==> config.mk <==
export PLATFORM = asap7
export DESIGN_NAME = vga_tile_scan
export DESIGN_NICKNAME = d
export VERILOG_FILES = /design/src/rtl/vga_tile_scan.sv
export SDC_FILE = /design/constraint.sdc
export NUM_CORES = 1
export LEC_CHECK = 0
export BUFFER_PORTS_ARGS = -buffer_cell BUFx4_ASAP7_75t_R
export CAP_MARGIN = 20
export CORE_MARGIN = 1
export CORE_UTILIZATION = 35
export CORNER = BC
export DETAILED_ROUTE_END_ITERATION = 16
export SLEW_MARGIN = 30
export SYNTH_ARGS = -nofsm -noshare
export SYNTH_HDL_FRONTEND = slang
export SYNTH_SLANG_ARGS = --single-unit
==> constraint.sdc <==
# times in ps, capacitances in fF
create_clock -name clk -period 700 [get_ports clk]
set_clock_uncertainty 15 [all_clocks]
set_input_delay 70 -clock clk [delete_from_list [all_inputs] [get_ports clk]]
set_output_delay 70 -clock clk [all_outputs]
set_load 2 [all_outputs]
==> src/rtl/vga_tile_scan.sv <==
// Parametrised VGA scan generator with tile-memory addressing and paced update strobe.
// Optional define VGA_TILE_PREFETCH_EN issues re/raddr one clock ahead of each tile's first pixel.
module vga_tile_scan #(
  parameter int   H_ACTIVE    = 640,
  parameter int   H_FP        = 16,
  parameter int   H_SYNC      = 96,
  parameter int   H_BP        = 48,
  parameter int   V_ACTIVE    = 480,
  parameter int   V_FP        = 10,
  parameter int   V_SYNC      = 2,
  parameter int   V_BP        = 33,
  parameter int   TILE_W      = 20,
  parameter int   TILE_H      = 20,
  parameter logic SYNC_ACTIVE = 1'b0,
  localparam int  TX_W        = $clog2(H_ACTIVE / TILE_W),
  localparam int  TY_W        = $clog2(V_ACTIVE / TILE_H)
) (
  input  logic                   clk,
  input  logic                   reset,
  input  logic [4:0]             next_duration,
  output logic [9:0]             hpos,
  output logic [9:0]             vpos,
  output logic                   hsync,
  output logic                   vsync,
  output logic                   active,
  output logic                   frame_start,
  output logic                   line_start,
  output logic                   re,
  output logic [TX_W+TY_W-1:0]   raddr,
  output logic                   updateoutput
);

  localparam int H_TOTAL = H_ACTIVE + H_FP + H_SYNC + H_BP;
  localparam int V_TOTAL = V_ACTIVE + V_FP + V_SYNC + V_BP;
  localparam int PX_W    = (TILE_W > 1) ? $clog2(TILE_W) : 1;
  localparam int LY_W    = (TILE_H > 1) ? $clog2(TILE_H) : 1;

  localparam logic [9:0] H_LAST   = 10'(H_TOTAL - 1);
  localparam logic [9:0] V_LAST   = 10'(V_TOTAL - 1);
  localparam logic [9:0] H_ACT    = 10'(H_ACTIVE);
  localparam logic [9:0] V_ACT    = 10'(V_ACTIVE);
  localparam logic [9:0] H_ACT_M1 = 10'(H_ACTIVE - 1);
  localparam logic [9:0] V_ACT_M1 = 10'(V_ACTIVE - 1);
  localparam logic [9:0] HS_BEG   = 10'(H_ACTIVE + H_FP);
  localparam logic [9:0] HS_END   = 10'(H_ACTIVE + H_FP + H_SYNC);
  localparam logic [9:0] VS_BEG   = 10'(V_ACTIVE + V_FP);
  localparam logic [9:0] VS_END   = 10'(V_ACTIVE + V_FP + V_SYNC);
  localparam logic [PX_W-1:0] PX_LAST = PX_W'(TILE_W - 1);
  localparam logic [LY_W-1:0] LY_LAST = LY_W'(TILE_H - 1);

  // h_q/v_q and the tile counters describe the pixel about to be presented;
  // every output is decoded from them and registered so it lines up with hpos/vpos.
  logic [9:0]           h_q, h_d, v_q, v_d;
  logic [PX_W-1:0]      px_q, px_d;
  logic [TX_W-1:0]      tx_q, tx_d;
  logic [LY_W-1:0]      ly_q, ly_d;
  logic [TY_W-1:0]      ty_q, ty_d;
  logic [9:0]           hpos_q, vpos_q;
  logic                 hsync_q, hsync_d, vsync_q, vsync_d;
  logic                 active_q, active_d, fs_q, fs_d, ls_q, ls_d;
  logic                 re_q, re_d, upd_q, upd_d;
  logic [TX_W+TY_W-1:0] raddr_q, raddr_d;
  logic [4:0]           duration_q, duration_d, dcnt_q, dcnt_d;
  logic                 h_last, v_last;

  always_comb begin
    h_last = (h_q == H_LAST);
    v_last = (v_q == V_LAST);
    h_d    = h_last ? 10'd0 : h_q + 10'd1;
    v_d    = h_last ? (v_last ? 10'd0 : v_q + 10'd1) : v_q;

    px_d = px_q;
    tx_d = tx_q;
    if (h_last) begin
      px_d = '0;
      tx_d = '0;
    end else if (h_q < H_ACT_M1) begin
      if (px_q == PX_LAST) begin
        px_d = '0;
        tx_d = tx_q + TX_W'(1);
      end else begin
        px_d = px_q + PX_W'(1);
      end
    end

    ly_d = ly_q;
    ty_d = ty_q;
    if (h_last) begin
      if (v_last) begin
        ly_d = '0;
        ty_d = '0;
      end else if (v_q < V_ACT_M1) begin
        if (ly_q == LY_LAST) begin
          ly_d = '0;
          ty_d = ty_q + TY_W'(1);
        end else begin
          ly_d = ly_q + LY_W'(1);
        end
      end
    end

    active_d = (h_q < H_ACT) && (v_q < V_ACT);
    hsync_d  = (h_q >= HS_BEG && h_q < HS_END) ? SYNC_ACTIVE : ~SYNC_ACTIVE;
    vsync_d  = (v_q >= VS_BEG && v_q < VS_END) ? SYNC_ACTIVE : ~SYNC_ACTIVE;
    ls_d     = (h_q == 10'd0);
    fs_d     = (h_q == 10'd0) && (v_q == 10'd0);

    re_d    = 1'b0;
    raddr_d = raddr_q;
`ifdef VGA_TILE_PREFETCH_EN
    // Look one pixel ahead: either the next tile on this line or tile 0 of the next line.
    if (v_q < V_ACT && h_q < H_ACT_M1 && px_q == PX_LAST) begin
      re_d    = 1'b1;
      raddr_d = {ty_q, tx_q + TX_W'(1)};
    end else if (h_last && v_d < V_ACT) begin
      re_d    = 1'b1;
      raddr_d = {ty_d, TX_W'(0)};
    end
`else
    if (active_d && px_q == '0) begin
      re_d    = 1'b1;
      raddr_d = {ty_q, tx_q};
    end
`endif

    duration_d = fs_d ? next_duration : duration_q;
    if (h_q == 10'd0) dcnt_d = 5'd0;
    else if (dcnt_q >= duration_q) dcnt_d = 5'd0;
    else dcnt_d = dcnt_q + 5'd1;
    upd_d = !active_d || (dcnt_d == 5'd0);
  end

  always_ff @(posedge clk or posedge reset) begin
    if (reset) begin
      h_q        <= '0;
      v_q        <= '0;
      px_q       <= '0;
      tx_q       <= '0;
      ly_q       <= '0;
      ty_q       <= '0;
      hpos_q     <= '0;
      vpos_q     <= '0;
      hsync_q    <= ~SYNC_ACTIVE;
      vsync_q    <= ~SYNC_ACTIVE;
      active_q   <= 1'b0;
      fs_q       <= 1'b0;
      ls_q       <= 1'b0;
      re_q       <= 1'b0;
      raddr_q    <= '0;
      upd_q      <= 1'b1;
      duration_q <= '0;
      dcnt_q     <= '0;
    end else begin
      h_q        <= h_d;
      v_q        <= v_d;
      px_q       <= px_d;
      tx_q       <= tx_d;
      ly_q       <= ly_d;
      ty_q       <= ty_d;
      hpos_q     <= h_q;
      vpos_q     <= v_q;
      hsync_q    <= hsync_d;
      vsync_q    <= vsync_d;
      active_q   <= active_d;
      fs_q       <= fs_d;
      ls_q       <= ls_d;
      re_q       <= re_d;
      raddr_q    <= raddr_d;
      upd_q      <= upd_d;
      duration_q <= duration_d;
      dcnt_q     <= dcnt_d;
    end
  end

  assign hpos         = hpos_q;
  assign vpos         = vpos_q;
  assign hsync        = hsync_q;
  assign vsync        = vsync_q;
  assign active       = active_q;
  assign frame_start  = fs_q;
  assign line_start   = ls_q;
  assign re           = re_q;
  assign raddr        = raddr_q;
  assign updateoutput = upd_q;

endmodule

=== Word level (Yosys, flattened, before mapping) ===
Cells that the tools add are included.
Widths: inputs -> output; s select.

* Reductions and logical operators: 18
* Magnitude comparators: 9
* $add $sub $neg: 7
* Eq/ne operators: 4
* Muxes and demuxes: 19

{| class="wikitable"
|+ Operators with widths
! operator !! number
|-
| $mux 5 || 14
|-
| $lt 10x10->1 const B || 3
|-
| $lt 10x9->1 const B || 3
|-
| $add 5x1->5 const B || 5
|-
| $add 10x1->10 const B || 2
|-
| $eq 10x10->1 const B || 2
|-
| $logic_not 10->1 || 2
|-
| $mux 10 || 2
|-
| $eq 5x5->1 const B || 2
|-
| $ge 10x10->1 const B || 1
|-
| $ge 10x9->1 const B || 1
|-
| $logic_not 5->1 || 2
|-
| $reduce_bool 2->1 || 4
|-
| $ge 5x5->1 || 1
|-
| $logic_and 1x1->1 || 5
|-
| $reduce_and 2->1 || 2
|-
| $mux 1 || 3
|-
| $reduce_and 3->1 || 1
|-
| $logic_not 1->1 || 1
|-
| $logic_or 1x1->1 || 1
|}

* Word-level logic and storage cells: 75
* Input port bits: 7
* Flip-flop bits (word level): 87
* Output and inout bits: 37

=== Logic depth before layout (Yosys ltp) ===
Gate-level depths: netlist of the first run.

* Word-level depth: 5
* Depth in mapped cells: 8

=== Worst setup path before layout of the first run ===
Ideal clock, no wire load.

* Kind: register to register
* From: register h_q[0]
* To: register ly_q[2]
* Data required time: 670.4 ps
* Slack: 448.6 ps
* Arrival time: 221.7 ps
* Library setup time: 14.6 ps
* Cell stages (with the launch flop): 8
* Buffers on the path: 2
* Cells stage by stage: DFFASRHQNx1 -> OR5x1 -> BUFx3 -> OR5x1 -> BUFx3 -> NOR2x2 -> AND5x1 -> AO21x2

* Word-level cells in the longest chain between the ends: 2

{| class="wikitable"
|+ RTL lines
! element !! line !! RTL
|-
| from (decl) || 53 || <nowiki>logic [9:0] h_q, h_d, v_q, v_d;</nowiki>
|-
| from (signal assigned) || 135 || <nowiki>h_q <= '0;</nowiki>
|-
| from (signal assigned) || 154 || <nowiki>h_q <= h_d;</nowiki>
|-
| $eq 10x10->1 || 67 || <nowiki>h_last = (h_q == H_LAST);</nowiki>
|-
| $reduce_and 2->1 (no line) || n/a ||
|-
| to (signal assigned) || 158 || <nowiki>ly_q <= ly_d;</nowiki>
|-
| to (decl) || 56 || <nowiki>logic [LY_W-1:0] ly_q, ly_d;</nowiki>
|}

No other way between the ends.
A chain may end at the register's enable or synchronous reset.

=== Worst setup path after layout of the first run ===
* From: register h_q[0]
* To: register ty_q[3]

* Word-level cells in the longest chain between the ends: 2

{| class="wikitable"
|+ RTL lines
! element !! line !! RTL
|-
| $eq 10x10->1 || 67 ||
|-
| $reduce_and 3->1 (no line) || n/a ||
|-
| to (signal assigned) || 159 || <nowiki>ty_q <= ty_d;</nowiki>
|-
| to (decl) || 57 || <nowiki>logic [TY_W-1:0] ty_q, ty_d;</nowiki>
|}

No other way between the ends.

==> flow_metrics.tcl, run 1 <==
set metrics [dict create \
    drt_wl_total_um 943 \
    grt_max_degree 56 \
    rr_worst_depth 6 \
    syn2layout_area_growth_pct 20.61 \
    p_leak_uw 0.03480 \
    yosysTopAreaCell "DFFASRHQNx1" \
    hpwlAfterDp_um 684 \
    ys_seq_elements 87 \
    finalNetCount 518 \
    core_area_sq_um 163.1 \
    cp_top_family "simple AND/OR/NAND/NOR gates" \
    synthFlopType "DFFASRHQNx1" \
    hold_viol 0 \
    outcome "finished clean" \
    numPortBuffers 43 \
    seq_area_sq_um 32.98 \
    r2r_setup_slack_ps 371 \
    crit_cells 6 \
    synth_top_area_frac 0.5649 \
    ios 44 \
    relSlewSlack 0.4034 \
    cp-start-kind "register" \
    crit_required_ps 720 \
    cts.clk_slew.worst_paths_ps 18 \
    synth_area_leaders "DFFASRHQNx1 (56%), INVx1 (5.8%), NAND2x1 (4.2%), AND3x1 (3.6%), XNOR2x2 (3.0%)" \
    m2_length_um 370 \
    grt_pass1_vias 3414 \
    yosysSeqAreaShare 0.5649 \
    num_vias 3609 \
    cts.sinks 87 \
    gp_congestion 0.5076 \
    multi_input_area_sq_um 20.97 \
    clk_latency_ps 48 \
    fill_cells 838 \
    syn_inst 383 \
    start_util 0.3579 \
    grt.overflow.total 0 \
    track_usage 0.05434 \
    fin_crit_ps 329.4 \
    cpPeakStageDelay_ps 89 \
    hp-class "in -> reg" \
    h-tree-depth 3 \
    root_buffer "BUFx4" \
    cts_resized 0 \
    die_h_um 14.91 \
    drc_errors 0 \
    via_per_inst 5.916 \
    crit_type "reg -> reg" \
    fmax_mhz 3036 \
    setup_tns_ps 0 \
    worst_path_most_repeated_cell "OR5x1" \
    hold-worst-slack_ps 24.80 \
    synth_cell_types 30 \
    max_cap_violations 0 \
    rsz0062_at_grt "no" \
    drtIter0Drc 84 \
    cts_buffers 9 \
    critPathBufInv 0 \
    power_density_nw_per_um2 4296 \
    cp_cell_sequence "OR5x1 > OR5x1 > OR3x1 > NOR2x1 > AND3x1 > AO21x2" \
    worstMarginPinSlew_ps 190.9 \
    grt_pass1_wl_um 1573 \
    ys_async_sr_fraction 1.000 \
    clock_path_buffers 2 \
    syn_area_per_cell_sq_um 0.1524 \
    crit_end "ty_q[3]" \
    timing.rr.end "ty_q[3]" \
    cpMaxStageDelayCell "OR5x1" \
    drive_above_1_share 0.2461 \
    ant_nets 0 \
    reg2reg_from "h_q[0]" \
    slew_violations 0 \
    die-area_sq_um 222.4 \
    holdBufCountCts 0 \
    cts_tree "done" \
    startpoint "h_q[0]" \
    yosys_warnings 1 \
    setup_viol 0 \
    netlist_area_sq_um 58.38 \
    final_cell_mix "DFFASRHQNx1 (87), TIEHIx1 (87), INVx1 (77)" \
    die_x_um 14.91 \
    first_pass_iters 3 \
    drt-wirelength-per-cell_um 1.546 \
    cp.arrival_ps 350 \
    irDropWorstVdd_mv 1.183 \
    endpoint_kind "register" \
    rows 47 \
    wl_m4_um 65 \
    dr_wl_m3_um 473 \
    period_share 0.4705 \
    post-cts-setup-buffers 0 \
    antenna_cells 0 \
    critical_path_peak_fanout 24 \
    dr.max_layer_used "M5" \
]
-- cells in the mapped netlist, drive strengths merged (11+ instances only) --
library cell	instances
DFFASRHQN	87
INV	78
NAND2	28
AND3	24
AO21	20
OR3	19
OA21	17
BUF	13
XNOR2	12
NOR2	11
OAI21	11
-- where the power goes --
part	internal, uW	total [uW]	switching (uW)
registers	126	132	6.71
clock network	68.5	130	61.4
logic	21.2	40.2	18.9
total	215	302	87.1
-- logic make-up after synthesis --
family / synth area share
flip-flops: 0.5649
AND/OR/NAND/NOR: 0.1971
adder cells (fa/ha/maj): 0.004496
XOR/XNOR: 0.04970
AO/OA/AOI/OAI: 0.1079
other: 0.0007493
buffers and inverters: 0.07517
-- stage by stage --
step,total power (uW),utilization,instances,area (sq um),worst slack (ps)
5_1_grt,313.1,0.4317,610,70.41,361.8
3_3_place_gp,175.8,0.4194,594,68.39,381.5
3_5_place_dp,176.2,0.4194,594,68.39,376.6
6_report,302.5,0.4317,610,70.41,370.6
4_1_cts,305.8,0.4317,610,70.41,374.7
2_1_floorplan,170.7,-,469,62.14,384.6
-- worst reg2reg max path, stage delays in order, from the launching register on --
cell and delay [ps]:
DFFASRHQNx1 56, OR5x1 50, OR5x1 90, OR3x1 54, NOR2x1 20, AND3x1 20
AO21x2 12
-- layer usage --
metal / global-route usage / up-vias
M1: - / 1390
M2: 0.1164 / 2015
M3: 0.1088 / 165
M5: 0.02392 / 0
M6: 0 / 0
M7: 0 / -
M4: 0.01755 / 39
-- flip-flops by register name, summed over array words and instances, names as in the netlist, 5 cells and up --
signal and cells:
px_q 5, ty_q 5, dcnt_q 5, v_q 10, ly_q 5, duration_q 5
tx_q 5, vpos 10, raddr 10, hpos 10, h_q 10
-- how the worst min path moves through the flow --
stage,from,end,cells past startpoint
finish,next_duration[4],duration_q[4],2
global route,next_duration[3],duration_q[3],2
CTS,next_duration[4],duration_q[4],2
detailed placement,h_q[0],h_q[0],0
global placement,h_q[0],h_q[0],0
floorplan,h_q[0],h_q[0],0
-- final cells by class --
| type | instances | share of cell area |
|---|---|---|
| Clock inverter | 1 | 0.001242 |
| Sequential cell | 87 | 0.4684 |
| Tap cell | 94 | 0.03893 |
| Tie cell | 87 | 0.05405 |
| Inverter | 78 | 0.04866 |
| Multi-Input combinational cell | 204 | 0.2978 |
| Timing Repair Buffer | 44 | 0.06357 |
| Clock buffer | 15 | 0.02733 |
Note: power is estimated with default switching activity, not from simulation.
==> run 2, diff against run 1 <==
==> constraint.sdc (replaced) <==
# times in ps, capacitances in fF
create_clock -name clk -period 270 [get_ports clk]
set_clock_uncertainty 15 [all_clocks]
set_input_delay 27 -clock clk [delete_from_list [all_inputs] [get_ports clk]]
set_output_delay 27 -clock clk [all_outputs]
set_load 2 [all_outputs]
==> flow_metrics.tcl, run 2 (synthesis gave the netlist of run 1 again) <==
set metrics [dict create \
    drc_errors 0 \
    final_cells 641 \
    relSlewSlack 0.7715 \
    place_area_sq_um 70.06 \
    crit_required_ps 290 \
    internal-power_uw 553.9 \
    hold_viol 0 \
    h-tree-depth 3 \
    hpwlAfterDp_um 734.2 \
    cts_tree "done" \
    grt_pass1_vias 3548 \
    period_share 0.9410 \
    rsz0062_at_grt "no" \
    seqPwrFrac 0.434 \
    die-area_sq_um 222.4 \
    timing.rr.end "ty_q[1]" \
    p_switching_uw 237.2 \
    fmax_mhz 3936 \
    drive_above_1_share 0.2907 \
    endpoint_kind "register" \
    track_usage 0.05654 \
    first_pass_iters 3 \
    critical_path_peak_fanout 12 \
    dp_cells 613 \
    reg2reg_from "h_q[4]" \
    grt_max_degree 22 \
    rows 47 \
    numPortBuffers 43 \
    cts.sinks 87 \
    worstMarginPinSlew_ps 73.11 \
    drtIter0Drc 62 \
    power_density_nw_per_um2 10850 \
    outcome "finished clean" \
    setup_viol 0 \
    comb_power_share 0.138 \
    antenna_cells 0 \
    setup_tns_ps 0 \
    num_vias 3787 \
    cts_buffers 9 \
    start_util 0.3579 \
    core_area_sq_um 163.1 \
    die_x_um 14.91 \
    slew_violations 0 \
    place_worst_setup_slack_ps 12.05 \
    post-cts-setup-buffers 0 \
    finalNetCount 549 \
    die_h_um 14.91 \
    hold_path_end "duration_q[0]" \
    cp-start-kind "register" \
    final_cell_mix "DFFASRHQNx1 (87), TIEHIx1 (87), INVx1 (77)" \
    grt.overflow.total 0 \
    fin_area_sq_um 72.94 \
    startpoint "h_q[4]" \
    via_per_inst 5.908 \
    grt_pass1_wl_um 1636 \
    clock_path_buffers 2 \
    irDropWorstVdd_mv 3.844 \
    syn2layout_area_growth_pct 24.95 \
    min_delay_path_depth 4 \
    rr_worst_depth 6 \
    cp.arrival_ps 274 \
    ios 44 \
    switching_share 0.2998 \
    cts.clk_slew.worst_paths_ps 20 \
    ant_nets 0 \
    drt-wirelength-per-cell_um 1.541 \
    root_buffer "BUFx4" \
    fin_crit_ps 254.1 \
    r2r_setup_slack_ps 16 \
    hp-start "next_duration[0]" \
    gp_congestion 0.5192 \
    hp-class "in -> reg" \
    max_cap_violations 0 \
    p_leak_uw 0.03787 \
    total_power_uw 791.1 \
    pwr-share-clk 0.428 \
    crit_type "reg -> reg" \
    drt_wl_total_um 988 \
    final.setup.worst_slack_ps 15.94 \
    clk_latency_ps 48 \
]
## run 2: cell count changes in the layout (fill, tap and decap cells not counted)
cell and delta:
BUFx3 +19, BUFx2 +11, BUFx8 -2, BUFx12 +1
INVx3 +1, INVx5 +1, OR5x1 -1, OR5x2 +1
## run 2: how the worst max path moves through the flow
stage	to	slack, ps	depth (start not counted)
floorplan	ly_q[2]	19	7
global placement	ty_q[3]	14	6
detailed placement	ty_q[1]	12	6
CTS	ty_q[1]	8	6
global route	duration_q[4]	9	6
finish	ty_q[1]	16	6
## run 2: layout make-up
type                       count  area (sq um)
multi-input combinational    204         20.98
clock inverter                 3        0.2624
inverter                      78         3.426
tie                           87         3.805
timing repair buffer          75         7.013
sequential                    87         32.98
tap                           94         2.741
fill                         819         90.15
clock buffer                  13         1.735
## run 2: critical path, cell delays in order, from the launching register on
cell and delay (ps):
DFFASRHQNx1 45, OR5x1 37, OR5x2 57, OR3x1 35, NOR2x1 19, AND3x1 20, AO21x2 12
## run 2: what timing repair did
action	in CTS	in global routing
hold buffers	12	0
endpoints found under the setup margin	0	1
resized for setup	0	1
hold endpoints to repair	22	0
## run 2: routing by layer
layer / vias to the layer above / global-route usage / wire length, um
M1: 1452 / - / -
M2: 2140 / 0.1256 / 398
M3: 156 / 0.1115 / 492
M4: 37 / 0.01702 / 61
M5: 2 / 0.02356 / 35
M6: 0 / 0 / 0
M7: - / 0 / 0
## run 2: stage by stage
step | utilization | hold slack, ps
floorplan | - | 16.88
global placement | 0.4296 | 28.67
detailed placement | 0.4296 | 29.38
CTS | 0.4472 | 3.281
global route | 0.4473 | 1.934
finish | 0.4473 | 5.141
## run 2: power groups by stage
stage | Sequential [uW] | Combinational, uW | Clock (uW)
finish | 343 | 110 | 338
global route | 344 | 116 | 359
CTS | 343 | 110 | 344
detailed placement | 353 | 106 | 0
global placement | 353 | 105 | 0
floorplan | 351 | 90.7 | 0
==> run 3, diff against run 2 <==
--- a/config.mk
+++ b/config.mk
@@ -7,10 +7,14 @@
 export LEC_CHECK = 0
 export BUFFER_PORTS_ARGS = -buffer_cell BUFx4_ASAP7_75t_R
 export CAP_MARGIN = 20
+export CELL_PAD_IN_SITES_DETAIL_PLACEMENT = 1
+export CELL_PAD_IN_SITES_GLOBAL_PLACEMENT = 2
 export CORE_MARGIN = 1
 export CORE_UTILIZATION = 35
 export CORNER = BC
 export DETAILED_ROUTE_END_ITERATION = 16
+export HOLD_SLACK_MARGIN = 12.0
+export PLACE_DENSITY_LB_ADDON = 0.1
 export SLEW_MARGIN = 30
 export SYNTH_ARGS = -nofsm -noshare
 export SYNTH_HDL_FRONTEND = slang
==> flow_metrics.tcl, run 3 (synthesis gave the netlist of run 1 again) <==
set metrics [dict create \
    setup_tns_ps 0 \
    min_delay_path_depth 5 \
    num_vias 3783 \
    pwr-share-clk 0.399 \
    worstMarginPinSlew_ps 96.33 \
    crit_required_ps 290 \
    p_leak_uw 0.03801 \
    syn2layout_area_growth_pct 25.58 \
    numPortBuffers 43 \
    hpwlAfterDp_um 803 \
    slew_violations 0 \
    ios 44 \
    first_pass_iters 3 \
    root_buffer "BUFx4" \
    cts_buffers 9 \
    endpoint_kind "register" \
    cp_top_family "simple AND/OR/NAND/NOR gates" \
    cts_tree "done" \
    rows 47 \
    comb_power_share 0.148 \
    place_worst_setup_slack_ps 18.81 \
    setup_viol 0 \
    start_util 0.3579 \
    cp-start-kind "register" \
    crit_type "reg -> reg" \
    rsz0062_at_grt "no" \
    h-tree-depth 3 \
    seqPwrFrac 0.453 \
    die_h_um 14.91 \
    irDropWorstVdd_mv 3.032 \
    outcome "finished clean" \
    total_power_uw 759.6 \
    power_density_nw_per_um2 10360 \
    hp-class "in -> reg" \
    drt_wl_total_um 1072 \
    die-area_sq_um 222.4 \
    rr_worst_depth 7 \
    cts.sinks 87 \
    p_switching_uw 233.8 \
    grt_pass1_vias 3742 \
    internal-power_uw 525.8 \
    fmax_mhz 3882 \
    timing.rr.end "duration_q[2]" \
    cpPeakStageDelay_ps 55 \
    drtIter0Drc 75 \
    grt_max_degree 28 \
    finalNetCount 557 \
    ant_nets 0 \
    die_x_um 14.91 \
    cp.arrival_ps 278 \
    period_share 0.9542 \
    grt_pass1_wl_um 1816 \
    worst_path_most_repeated_cell "OR4x1" \
    hold_path_end "duration_q[3]" \
    final.setup.worst_slack_ps 12.38 \
    clock_path_buffers 2 \
    hold_viol 0 \
    critPathBufInv 2 \
    gp_congestion 0.5333 \
    fin_crit_ps 257.6 \
    switching_share 0.3078 \
    cp_cell_sequence "INVx1 > OR4x1 > OR4x1 > OR5x2 > NAND2x1 > OA21x2 > BUFx2" \
    cts.clk_slew.worst_paths_ps 21 \
    reg2reg_from "v_q[5]" \
    antenna_cells 0 \
    via_per_inst 5.829 \
    drt-wirelength-per-cell_um 1.652 \
    hold-worst-slack_ps 17.57 \
    grt.overflow.total 0 \
    cpMaxStageDelayCell "OR5x2" \
    track_usage 0.06276 \
    critical_path_peak_fanout 10 \
    r2r_setup_slack_ps 12 \
    core_area_sq_um 163.1 \
    drc_errors 0 \
    relSlewSlack 0.6990 \
    drive_above_1_share 0.3009 \
    clk_latency_ps 49 \
    final_cell_mix "DFFASRHQNx1 (87), TIEHIx1 (87), INVx1 (77)" \
    max_cap_violations 0 \
    hp-start "next_duration[3]" \
]
## run 3: changes by cell type in the layout (fill, tap and decap cells not counted), sizes merged
cell and change:
BUF +9, INV -1
## run 3: layer usage
layer	up-vias	share of wire	global-route usage	wire [um]
M2	2176	0.40	0.1375	434
M4	45	0.038	0.01650	41
M3	94	0.52	0.1274	554
M1	1468	-	-	-
M7	-	0	0	0
M6	0	0	0	0
M5	0	0.039	0.02593	42
## run 3: per-stage QoR
step           cell area (sq um)  cells  utilization
2_1_floorplan              62.15    469            -
3_3_place_gp               70.20    614       0.4304
3_5_place_dp               70.20    614       0.4304
4_1_cts                    73.29    649       0.4494
5_1_grt                    73.31    649       0.4495
6_report                   73.31    649       0.4495
## run 3: power by group through the flow
stage	Combinational (uW)	Sequential (uW)	Clock [uW]
2_1_floorplan	90.7	351	0
3_3_place_gp	105	354	0
3_5_place_dp	106	354	0
4_1_cts	112	344	310
5_1_grt	120	345	325
6_report	113	344	303
## run 3: worst min-delay path, delay by kind of cell
kind	cells	cell delay (ps)
AO/OA/AOI/OAI	1	15
buffers and inverters	4	52
## run 3: worst max-delay path by stage
stage,cells after the start,end,from,slack [ps]
6_report,7,duration_q[2],v_q[5],12
3_5_place_dp,6,v_q[4],h_q[4],19
3_3_place_gp,6,v_q[4],h_q[4],21
5_1_grt,7,duration_q[0],v_q[6],4
2_1_floorplan,7,ly_q[2],h_q[0],19
4_1_cts,7,duration_q[2],v_q[6],4
## run 3: final cells by class
cell class / instances / area, sq um
sequential: 87 / 32.98
clock inverter: 2 / 0.1604
tap: 94 / 2.741
clock buffer: 14 / 1.545
tie: 87 / 3.805
fill: 1049 / 89.78
inverter: 78 / 3.426
timing repair buffer: 83 / 7.669
multi-input combinational: 204 / 20.98
## run 3: timing repair
action | CTS | global route
hold buffers | 19 | 0
setup endpoints to repair | 0 | 5
setup buffers | 0 | 0
gates resized for setup | 0 | 1
hold endpoints to repair | 29 | 0
